==> src/rtl/fft_ctrl.sv <==
// In-place radix-2 DIT FFT sequencer: walks LOGN stages of N/2 butterflies, issuing
// read addresses and twiddle index each cycle and returning write-back addresses PIPE cycles later.
module fft_ctrl #(
    parameter int unsigned LOGN = 10,
    parameter int unsigned PIPE = 2
) (
    input  logic                      clk,
    input  logic                      rst_n,
    input  logic                      start,
    input  logic                      abort,
    output logic                      busy,
    output logic                      done,
    output logic [$clog2(LOGN)-1:0]   stage,
    output logic                      rd_en,
    output logic [LOGN-1:0]           addr_a,
    output logic [LOGN-1:0]           addr_b,
    output logic [LOGN-2:0]           tw_idx,
    output logic                      wr_en,
    output logic [LOGN-1:0]           wr_addr_a,
    output logic [LOGN-1:0]           wr_addr_b
);

    localparam int unsigned SW = $clog2(LOGN);
    localparam int unsigned KW = LOGN - 1;
    localparam int unsigned EW = 2 * LOGN + 1;

    typedef enum logic [1:0] {IDLE, RUN, DRAIN, DONE} state_t;

    state_t          state;
    logic [KW-1:0]   k;
    logic [2:0]      dcnt;
    logic [EW-1:0]   pipe [PIPE];

    always_comb begin
        logic [LOGN-1:0] kx;
        logic [LOGN-1:0] half;
        logic [LOGN-1:0] j;
        logic [LOGN-1:0] g;
        logic [LOGN-1:0] a;
        addr_a = '0;
        addr_b = '0;
        tw_idx = '0;
        kx     = LOGN'(k);
        half   = LOGN'(1) << stage;
        j      = kx & (half - 1'b1);
        g      = kx >> stage;
        a      = (g << (int'(stage) + 1)) | j;
        if (state == RUN) begin
            addr_a = a;
            addr_b = a + half;
            tw_idx = KW'(j << (LOGN - 1 - int'(stage)));
        end
    end

    assign wr_en     = pipe[PIPE-1][EW-1];
    assign wr_addr_a = pipe[PIPE-1][2*LOGN-1:LOGN];
    assign wr_addr_b = pipe[PIPE-1][LOGN-1:0];

    always_ff @(posedge clk or negedge rst_n) begin
        if (!rst_n) begin
            state <= IDLE;
            stage <= '0;
            k     <= '0;
            dcnt  <= '0;
            busy  <= 1'b0;
            done  <= 1'b0;
            rd_en <= 1'b0;
            for (int unsigned i = 0; i < PIPE; i++) pipe[i] <= '0;
        end else if (abort) begin
            state <= IDLE;
            stage <= '0;
            k     <= '0;
            dcnt  <= '0;
            busy  <= 1'b0;
            done  <= 1'b0;
            rd_en <= 1'b0;
            for (int unsigned i = 0; i < PIPE; i++) pipe[i] <= '0;
        end else begin
            done    <= 1'b0;
            pipe[0] <= {rd_en, addr_a, addr_b};
            for (int unsigned i = 1; i < PIPE; i++) pipe[i] <= pipe[i-1];
            case (state)
                IDLE, DONE: begin
                    if (start) begin
                        state <= RUN;
                        stage <= '0;
                        k     <= '0;
                        busy  <= 1'b1;
                        rd_en <= 1'b1;
                    end else begin
                        state <= IDLE;
                    end
                end
                RUN: begin
                    if (k == '1) begin
                        state <= DRAIN;
                        k     <= '0;
                        dcnt  <= 3'(PIPE - 1);
                        rd_en <= 1'b0;
                    end else begin
                        k <= k + 1'b1;
                    end
                end
                DRAIN: begin
                    // Next stage starts only after the last write of this one has landed.
                    if (dcnt == '0) begin
                        if (stage != SW'(LOGN - 1)) begin
                            stage <= stage + 1'b1;
                            state <= RUN;
                            rd_en <= 1'b1;
                        end else begin
                            state <= DONE;
                            busy  <= 1'b0;
                            done  <= 1'b1;
                        end
                    end else begin
                        dcnt <= dcnt - 1'b1;
                    end
                end
                default: state <= IDLE;
            endcase
        end
    end

endmodule

==> config.mk <==
export PLATFORM = asap7
export DESIGN_NAME = fft_ctrl
export DESIGN_NICKNAME = d
export VERILOG_FILES = /design/src/rtl/fft_ctrl.sv
export SDC_FILE = /design/constraint.sdc
export NUM_CORES = 1
export LEC_CHECK = 0
export ABC_AREA = 1
export BUFFER_PORTS_ARGS = -buffer_cell BUFx2_ASAP7_75t_R
export CAP_MARGIN = 20
export CORE_ASPECT_RATIO = 0.8
export CORE_MARGIN = 1
export CORE_UTILIZATION = 30
export CORNER = TC
export DETAILED_ROUTE_END_ITERATION = 6
export SLEW_MARGIN = 0
export SYNTH_ARGS = -nofsm -noshare
export SYNTH_HDL_FRONTEND = slang
export SYNTH_SLANG_ARGS = --single-unit
==> constraint.sdc <==
# times in ps, capacitances in fF
create_clock -name clk -period 1000 [get_ports clk]
set_input_delay 200 -clock clk [delete_from_list [all_inputs] [get_ports clk]]
set_output_delay 200 -clock clk [all_outputs]
set_load 0.5 [all_outputs]
==> results_dict.tcl, run 1 <==
set metrics [dict create \
    outcome "finished, final reports clean" \
    fillers 1021 \
    io_pins 61 \
    cts.hold.buffers_added 0 \
    min_period_ps 688 \
    cp.arrival_ps 488 \
    cap_violations 0 \
    critPathLaunchType "flip-flop" \
    rsz0062_at_grt "false" \
    vdd_ir_drop_max_mv 0.768 \
    num_rows 47 \
    cts_setup_buffers 0 \
    regArea_um2 23.9 \
    maxSlewViolCount 0 \
    cts-root-buf "BUFx4" \
    mappedNetlistArea_um2 62.9 \
    postSynthCellCount 498 \
    grt_pass1_vias 3954 \
    synth.largest_area_cell "DFFASRHQNx1" \
    viasPerCell 6.33 \
    antenna_cells 0 \
    cts_max_level 3 \
    hpwl_um 1040 \
    synth_top_area_share_pct 37.9 \
    setup_violations 0 \
    layout.nets 600 \
    area_delta_synth_final_pct 13.4 \
    die_area_um2 272 \
    place.gp.congestion 0.579 \
    p_total_mw 0.159 \
    drt-pass1-iter-count 4 \
    cts.sinks 63 \
    synth_common_cells "INVx1, NOR2x1, DFFASRHQNx1" \
    core_um2 205 \
    final_util_pct 34.8 \
    critPathMaxFanout 31 \
    hold_path.class "flip-flop to flip-flop" \
    cts_resized 0 \
    synth_cell_type_count 34 \
    numCtsBuffers 9 \
    clk_pin_slew_ps 21 \
    ant_nets 0 \
    wire_per_inst_um 1.89 \
    critical_path_class "flip-flop to primary output" \
    p_leak_nw 56.3 \
    fmax_mhz 1450 \
    drcViolationCount 0 \
    grt_overflow_total 0 \
    port-buffer-count 60 \
    synthArstFlopShare_pct 100 \
    place_inst 679 \
    clock_path_buffers 2 \
    synthTopCellsByArea "DFFASRHQNx1, NOR2x1, OAI21x1, NAND2x1, AOI21x1" \
    end_kind "primary output" \
    clk_latency_ps 63 \
    powerDensity_nw_per_um2 2230 \
    layout-drive-gt1-share_pct 24.6 \
    drt_iter0_drc 82 \
    required_ps 800 \
    avgSynthCellArea_um2 0.126 \
    ys_ff_latch 63 \
    instances_no_fill 695 \
    tns_ps 0 \
    vias 4396 \
    cts_tree "done" \
    fin_worst_skew_ps 3.97 \
    relSlewSlack_pct 32.1 \
    finalHoldViolCount 0 \
    synth_ff_type "DFFASRHQNx1" \
    dieHeight_um 15.0 \
    grt_max_degree 64 \
    tightest_slew_ps 217 \
    grt_pass1_wl_um 2030 \
    ys_seq_area_share_pct 37.9 \
    grt_use_total_pct 5.96 \
    multiInputGateArea_um2 31.9 \
    fin_crit_sh_pct 68.8 \
    yosysWarnings 1 \
    fp.dieW_um 18.2 \
    start_util_pct 30.7 \
    wirelength_um 1320 \
]
==> cells by family after synthesis <==
logic type             after synthesis  share of synthesized area, %
AND/OR/NAND/NOR                    180                          26.4
flip-flops                          63                          37.9
XOR/XNOR                             3                         0.764
buffers and inverters              117                          11.3
AO/OA/AOI/OAI                      134                          23.5
other                                1                        0.0695
==> where the power goes <==
part	leakage, nW	switching, mW	internal (mW)
logic	45.1	0.0328	0.0166
registers	9.04	0.00426	0.0495
clock network	2.15	0.0265	0.0296
total	56.3	0.0636	0.0956
==> worst max-delay path: stages, from the launching register on <==
cell	delay, ps
DFFASRHQNx1	57
BUFx3	56
INVx4	52
NAND2x1	48
INVx2	24
NOR2x2	34
INVx4	24
AOI21x1	25
OAI21x1	14
NAND2x1	15
OAI21x1	20
NAND2x1	20
BUFx2	21
==> placed cells by master, fill, tap and decap left out, types with 2 or more instances in the layout <==
cell and instances:
INVx3 4, AO21x1 27, AOI21x1 33, BUFx3 3, OR4x1 2, OAI21x1 41, INVx1 68, INVx2 6
NAND2x1 44, AND2x4 2, BUFx2 62, OA21x2 23, INVx4 3, AND3x1 21, AND2x2 17, NOR2x1 68
OAI22x1 2, BUFx8 2, NAND2x2 3, XOR2x2 3, BUFx4 9, AO22x1 4, NOR2x2 8, OR3x1 10
DFFASRHQNx1 63, TIEHIx1 63, OR2x2 2, AND4x1 2, AOI211x1 2
==> cell type report <==
type | count | area share, %
well taps | 94 | 3.84
tie cells | 63 | 3.86
repair buffers | 63 | 6.49
inverters | 79 | 5.23
multi-input cells | 317 | 44.7
clock inverters | 2 | 0.204
flip-flops and latches | 63 | 33.4
clock buffers | 14 | 2.27
==> through the flow <==
| stage | cell area [um2] | worst slack (ps) | hold slack [ps] |
|---|---|---|---|
| after floorplan | 65.7 | 517 | 49.4 |
| after global placement | 69.6 | 397 | 49.5 |
| after detailed placement | 69.6 | 391 | 50.0 |
| after CTS | 71.4 | 316 | 46.5 |
| after global routing | 71.4 | 294 | 47.3 |
| final | 71.4 | 312 | 45.0 |
==> layer usage <==
layer	track usage [%]	share of wire, %	wire length (um)
M5	1.51	2.5	33
M4	2.41	9.7	128
M3	11.0	46	611
M2	14.3	41	544
M6	0	0	0
M7	0	0	0
==> final timing paths <==
kind,start,endpoint,slack (ps),cells after the start
max,stage[0],addr_b[5],312,12
min,pipe[41],wr_en,45,1
max reg2reg,stage[0],pipe[30],575,11
min reg2reg,pipe[41],wr_en,45,1
max in group asynchronous,rst_n,k[3],765,2
min in group asynchronous,rst_n,wr_addr_a[5],172,2
==> sequential cells by signal, summed over array words and instances (netlist names) <==
register and flops:
busy 1, dcnt 3, done 1, k 9, pipe 21, rd_en 1
stage 4, state 2, wr_addr_a 10, wr_addr_b 10, wr_en 1
(Power assumes the default switching activity.)
==> run 2, diff against run 1 <==
Clock period 1000 ps to 560 ps, I/O delays scaled along.
==> run 2 against run 1 <==
- global-route usage increased by 0.20 points
- combinational power up 82%
- wire length is 1.7% higher
- cell area increased by 0.98%
- hold slack improved by 0.69 ps
- critical path type unchanged
- clock power up 72%
- register-to-register slack worse by 380 ps
==> results_dict.tcl, run 2 (synthesized netlist as in run 1, its figures left out) <==
set metrics [dict create \
    outcome "finished, final reports clean" \
    start_util_pct 30.7 \
    critical_path_class "flip-flop to primary output" \
    layout-drive-gt1-share_pct 25.5 \
    critPathLaunchType "flip-flop" \
    die_area_um2 272 \
    crit_top_cell "NAND2x1" \
    layout_common_cells "INVx1, NOR2x1, DFFASRHQNx1, TIEHIx1, BUFx2" \
    cts_max_level 3 \
    cts-root-buf "BUFx4" \
    maxSlewViolCount 0 \
    fin_crit_sh_pct 95.9 \
    fp.dieW_um 18.2 \
    crit_chain "INVx4, NAND2x1, INVx2, NOR2x2, INVx4, AOI21x1, OAI21x1, NAND2x1, OAI21x1, NAND2x1, BUFx2" \
    cap_violations 0 \
    power_switching_mw 0.114 \
    p_clk_share_pct 34.2 \
    place.gp.congestion 0.607 \
    largest_reg_flops 21 \
    grt_use_total_pct 6.16 \
    io_pins 61 \
    port-buffer-count 60 \
    layout.nets 607 \
    cp_slowest_cell "DFFASRHQNx1" \
    hpwl_um 1060 \
    swShare_pct 40.5 \
    cts_resized 0 \
    min_period_ps 537 \
    finalHoldViolCount 0 \
    clk_latency_ps 63 \
    whs_ps 45.7 \
    regMostFlops "pipe" \
    viasPerCell 6.36 \
    critPathMaxFanout 24 \
    end_kind "primary output" \
    setup_violations 0 \
    drt_iter0_drc 145 \
    use_m3_pct 11.4 \
    busiest_layer "M2" \
    wirelength_um 1340 \
    cts_tree "done" \
    core_um2 205 \
    powerDensity_nw_per_um2 3910 \
    fin_worst_skew_ps 3.49 \
    intPower_mw 0.168 \
    clk_pin_slew_ps 21 \
    tns_ps 0 \
    p_leak_nw 58.1 \
    cts.hold.buffers_added 0 \
    dieHeight_um 15.0 \
    numCtsBuffers 9 \
    use_m2_pct 14.8 \
    drcViolationCount 0 \
    area_delta_synth_final_pct 14.5 \
    critPathMaxStageDelay_ps 80 \
    rsz0062_at_grt "false" \
    grt_max_degree 40 \
    cp.arrival_ps 425 \
    vias 4467 \
    required_ps 448 \
    grt_pass1_vias 4179 \
    cts.sinks 63 \
    wire_per_inst_um 1.91 \
    relSlewSlack_pct 46.4 \
    drt-pass1-iter-count 4 \
    vdd_ir_drop_max_mv 1.32 \
    combPwrFrac_pct 31.8 \
    pwr-share-seq_pct 34.0 \
    clock_path_buffers 2 \
    fmax_mhz 1860 \
    antenna_cells 0 \
    num_rows 47 \
    m4_usage_pct 2.40 \
    tightest_slew_ps 171 \
    grt_pass1_wl_um 2130 \
    grt_overflow_total 0 \
    hold_path.class "flip-flop to flip-flop" \
    ant_nets 0 \
]
run 2: worst max-delay path, delay by kind of cell, from the launching register on:
| kind | cells | cell delay, ps |
|---|---|---|
| buffers and inverters | 4 | 103 |
| AOI/OAI and AO/OA | 3 | 58 |
| and+or+nand+nor | 4 | 112 |
| DFF | 1 | 80 |
run 2: path summary, 6_finish.rpt:
path	from	end	slack, ps	depth (start not counted)
max	stage[0]	addr_b[9]	23	11
min	pipe[39]	wr_addr_a[8]	46	1
max reg2reg	state[1]	k[4]	194	11
min reg2reg	pipe[39]	wr_addr_a[8]	46	1
max in group asynchronous	rst_n	k[1]	371	2
min in group asynchronous	rst_n	wr_addr_a[5]	77	1
run 2: timing repair:
| item | in CTS | in global routing |
|---|---|---|
| setup buffers | 1 | 4 |
| endpoints found under the setup margin | 12 | 7 |
| hold endpoints to repair | 0 | 0 |
run 2: metal layers:
layer	routed length, um	up-vias	part of all wire [%]
M1	-	1711	-
M2	546	2491	41
M3	625	214	47
M4	128	49	9.6
M5	38	2	2.8
M6	0	0	0
M7	0	-	0
run 2: layout make-up:
class / instances / area (um2)
Fill cell: 1018 / 133
Clock buffer: 14 / 1.52
Clock inverter: 2 / 0.160
Timing Repair Buffer: 70 / 5.42
Tie cell: 63 / 2.76
Inverter: 79 / 3.73
Multi-Input combinational cell: 317 / 31.9
Sequential cell: 63 / 23.9
Tap cell: 94 / 2.74
run 2: metrics by stage:
step	utilization, %	area (um2)	instances	power, mW	setup slack (ps)
after floorplan	-	65.7	560	0.175	165
after global placement	34.1	69.9	681	0.188	65.6
after detailed placement	34.1	69.9	681	0.188	57.5
after CTS	35.0	71.7	698	0.285	15.7
after global routing	35.2	72.1	702	0.295	1.68
final	35.2	72.1	702	0.282	22.8
run 2: power by group through the flow:
stage | Sequential (mW) | Combinational, mW | Clock, mW
after floorplan | 0.0976 | 0.0773 | 0
after detailed placement | 0.0991 | 0.0892 | 0
after global routing | 0.0964 | 0.0951 | 0.104
after CTS | 0.0960 | 0.0903 | 0.0990
final | 0.0960 | 0.0897 | 0.0964
after global placement | 0.0989 | 0.0889 | 0
==> run 3, diff against run 2 <==
Settings changed: CORE_UTILIZATION 30 to 38.
==> run 3 against run 2 <==
- fmax is 1.4% lower
- power is 1.8% lower
- setup slack worse by 7.6 ps
- clock skew is 1.6 ps higher
==> results_dict.tcl, run 3 (synthesized netlist as in run 1, its figures left out) <==
set metrics [dict create \
    fmax_mhz 1840 \
    intPower_mw 0.155 \
    tightest_slew_ps 149 \
    m4_length_um 129 \
    port-buffer-count 60 \
    cts.sinks 63 \
    num_rows 42 \
    place.gp.congestion 0.617 \
    cap_violations 0 \
    min_period_ps 545 \
    grt_use_total_pct 7.43 \
    critPathMaxStageDelay_ps 73 \
    fp.dieW_um 16.4 \
    clock_path_buffers 2 \
    cts_max_level 3 \
    tns_ps 0 \
    outcome "finished, final reports clean" \
    clk_latency_ps 65 \
    cp.arrival_ps 433 \
    grt_overflow_total 0 \
    wire_per_inst_um 1.88 \
    hold_path.class "flip-flop to flip-flop" \
    instances_no_fill 692 \
    dieHeight_um 13.5 \
    ant_nets 0 \
    drcViolationCount 0 \
    p_clk_share_pct 32.7 \
    fillers 856 \
    crit_chain "BUFx4f, AND2x2, AO21x1, NOR2x1, NAND2x1, OA21x2, INVx1, AO21x1, NAND2x1, AOI21x1, BUFx2" \
    start_util_pct 38.8 \
    setup_violations 0 \
    finalHoldViolCount 0 \
    min_from "pipe[26]" \
    layout_common_cells "INVx1, NOR2x1, DFFASRHQNx1, TIEHIx1, BUFx2" \
    whs_ps 45.0 \
    maxSlewViolCount 0 \
    power_switching_mw 0.122 \
    drt_iter0_drc 68 \
    relSlewSlack_pct 53.4 \
    viasPerCell 6.49 \
    grt_pass1_vias 4101 \
    cts-root-buf "BUFx4" \
    reg2reg_depth 11 \
    swShare_pct 43.9 \
    cts_tree "done" \
    area_delta_synth_final_pct 13.7 \
    wl_m2_um 534 \
    wirelength_um 1300 \
    die_area_um2 221 \
    rsz0062_at_grt "true" \
    place_area_um2 69.7 \
    vias 4488 \
    wl_m3_um 600 \
    antenna_cells 0 \
    p_leak_nw 57.6 \
    numCtsBuffers 9 \
    required_ps 448 \
    critPathMaxFanout 30 \
    place_inst 672 \
    vdd_ir_drop_max_mv 1.30 \
    hpwl_um 1040 \
    regMostFlops "pipe" \
    grt_pass1_wl_um 2060 \
    drt-pass1-iter-count 4 \
    end_kind "primary output" \
    critPathLaunchType "flip-flop" \
    layout-drive-gt1-share_pct 25.5 \
    pwr-share-seq_pct 34.6 \
    critical_path_class "flip-flop to primary output" \
    clk_pin_slew_ps 23 \
    io_pins 61 \
    combPwrFrac_pct 32.6 \
    layout.nets 607 \
    largest_reg_flops 21 \
    fin_crit_sh_pct 97.3 \
    core_um2 162 \
    fin_worst_skew_ps 5.06 \
    postLayoutCellArea_um2 71.6 \
    grt_max_degree 40 \
    powerDensity_nw_per_um2 3870 \
    crit_path_start "stage[0]" \
    min_path_cells 1 \
    cp_slowest_cell "DFFASRHQNx1" \
    rr_startpoint "state[1]" \
]
## run 3: path summary, 6_finish.rpt
path,endpoint,slack (ps)
worst max-delay path,tw_idx[7],15
worst min-delay path,wr_addr_b[5],45
worst max register to register,k[4],194
worst min register to register,wr_addr_b[5],45
max in group asynchronous,pipe[28],380
min in group asynchronous,k[3],61
## run 3: worst max-delay path: cells and delay by family, from the launching register on
family / cells / cell delay, ps
simple gates: 4 / 102
flops: 1 / 73
buf+inv: 3 / 80
compound gates: 4 / 103
## run 3: power by group through the flow
| stage | logic [mW] | clock network, mW | registers, mW |
|---|---|---|---|
| 6_report | 0.0903 | 0.0907 | 0.0960 |
| 5_1_grt | 0.0953 | 0.0979 | 0.0965 |
| 4_1_cts | 0.0908 | 0.0930 | 0.0959 |
| 3_5_place_dp | 0.0905 | 0 | 0.0986 |
| 3_3_place_gp | 0.0905 | 0 | 0.0985 |
| 2_1_floorplan | 0.0773 | 0 | 0.0976 |
## run 3: final cells by class
cell class / instances / area, um2 / area share [%]
Clock buffer: 10 / 0.991 / 1.38
Clock inverter: 6 / 0.554 / 0.774
Inverter: 79 / 3.73 / 5.21
Multi-Input combinational cell: 317 / 31.9 / 44.5
Sequential cell: 63 / 23.9 / 33.4
Tap cell: 84 / 2.45 / 3.42
Tie cell: 63 / 2.76 / 3.85
Timing Repair Buffer: 70 / 5.34 / 7.45
## run 3: repair_timing
action / 4_1_cts / 5_1_grt
gates resized for setup: 0 / 2
setup buffers: 0 / 4
setup endpoints to repair: 0 / 7
hold buffers: 0 / 0
## run 3: through the flow
stage / utilization [%] / power [mW] / worst slack (ps)
after floorplan: - / 0.175 / 165
after global placement: 42.9 / 0.189 / 79.0
after detailed placement: 42.9 / 0.189 / 79.4
after CTS: 43.9 / 0.280 / 6.45
after global routing: 44.1 / 0.290 / -1.06
final: 44.1 / 0.277 / 15.2
## run 3: layer usage
layer,part of all wire (%),track usage [%]
M2,41,17.8
M7,0,0
M4,9.9,2.90
M6,0,0
M3,46,13.7
M5,2.9,2.09
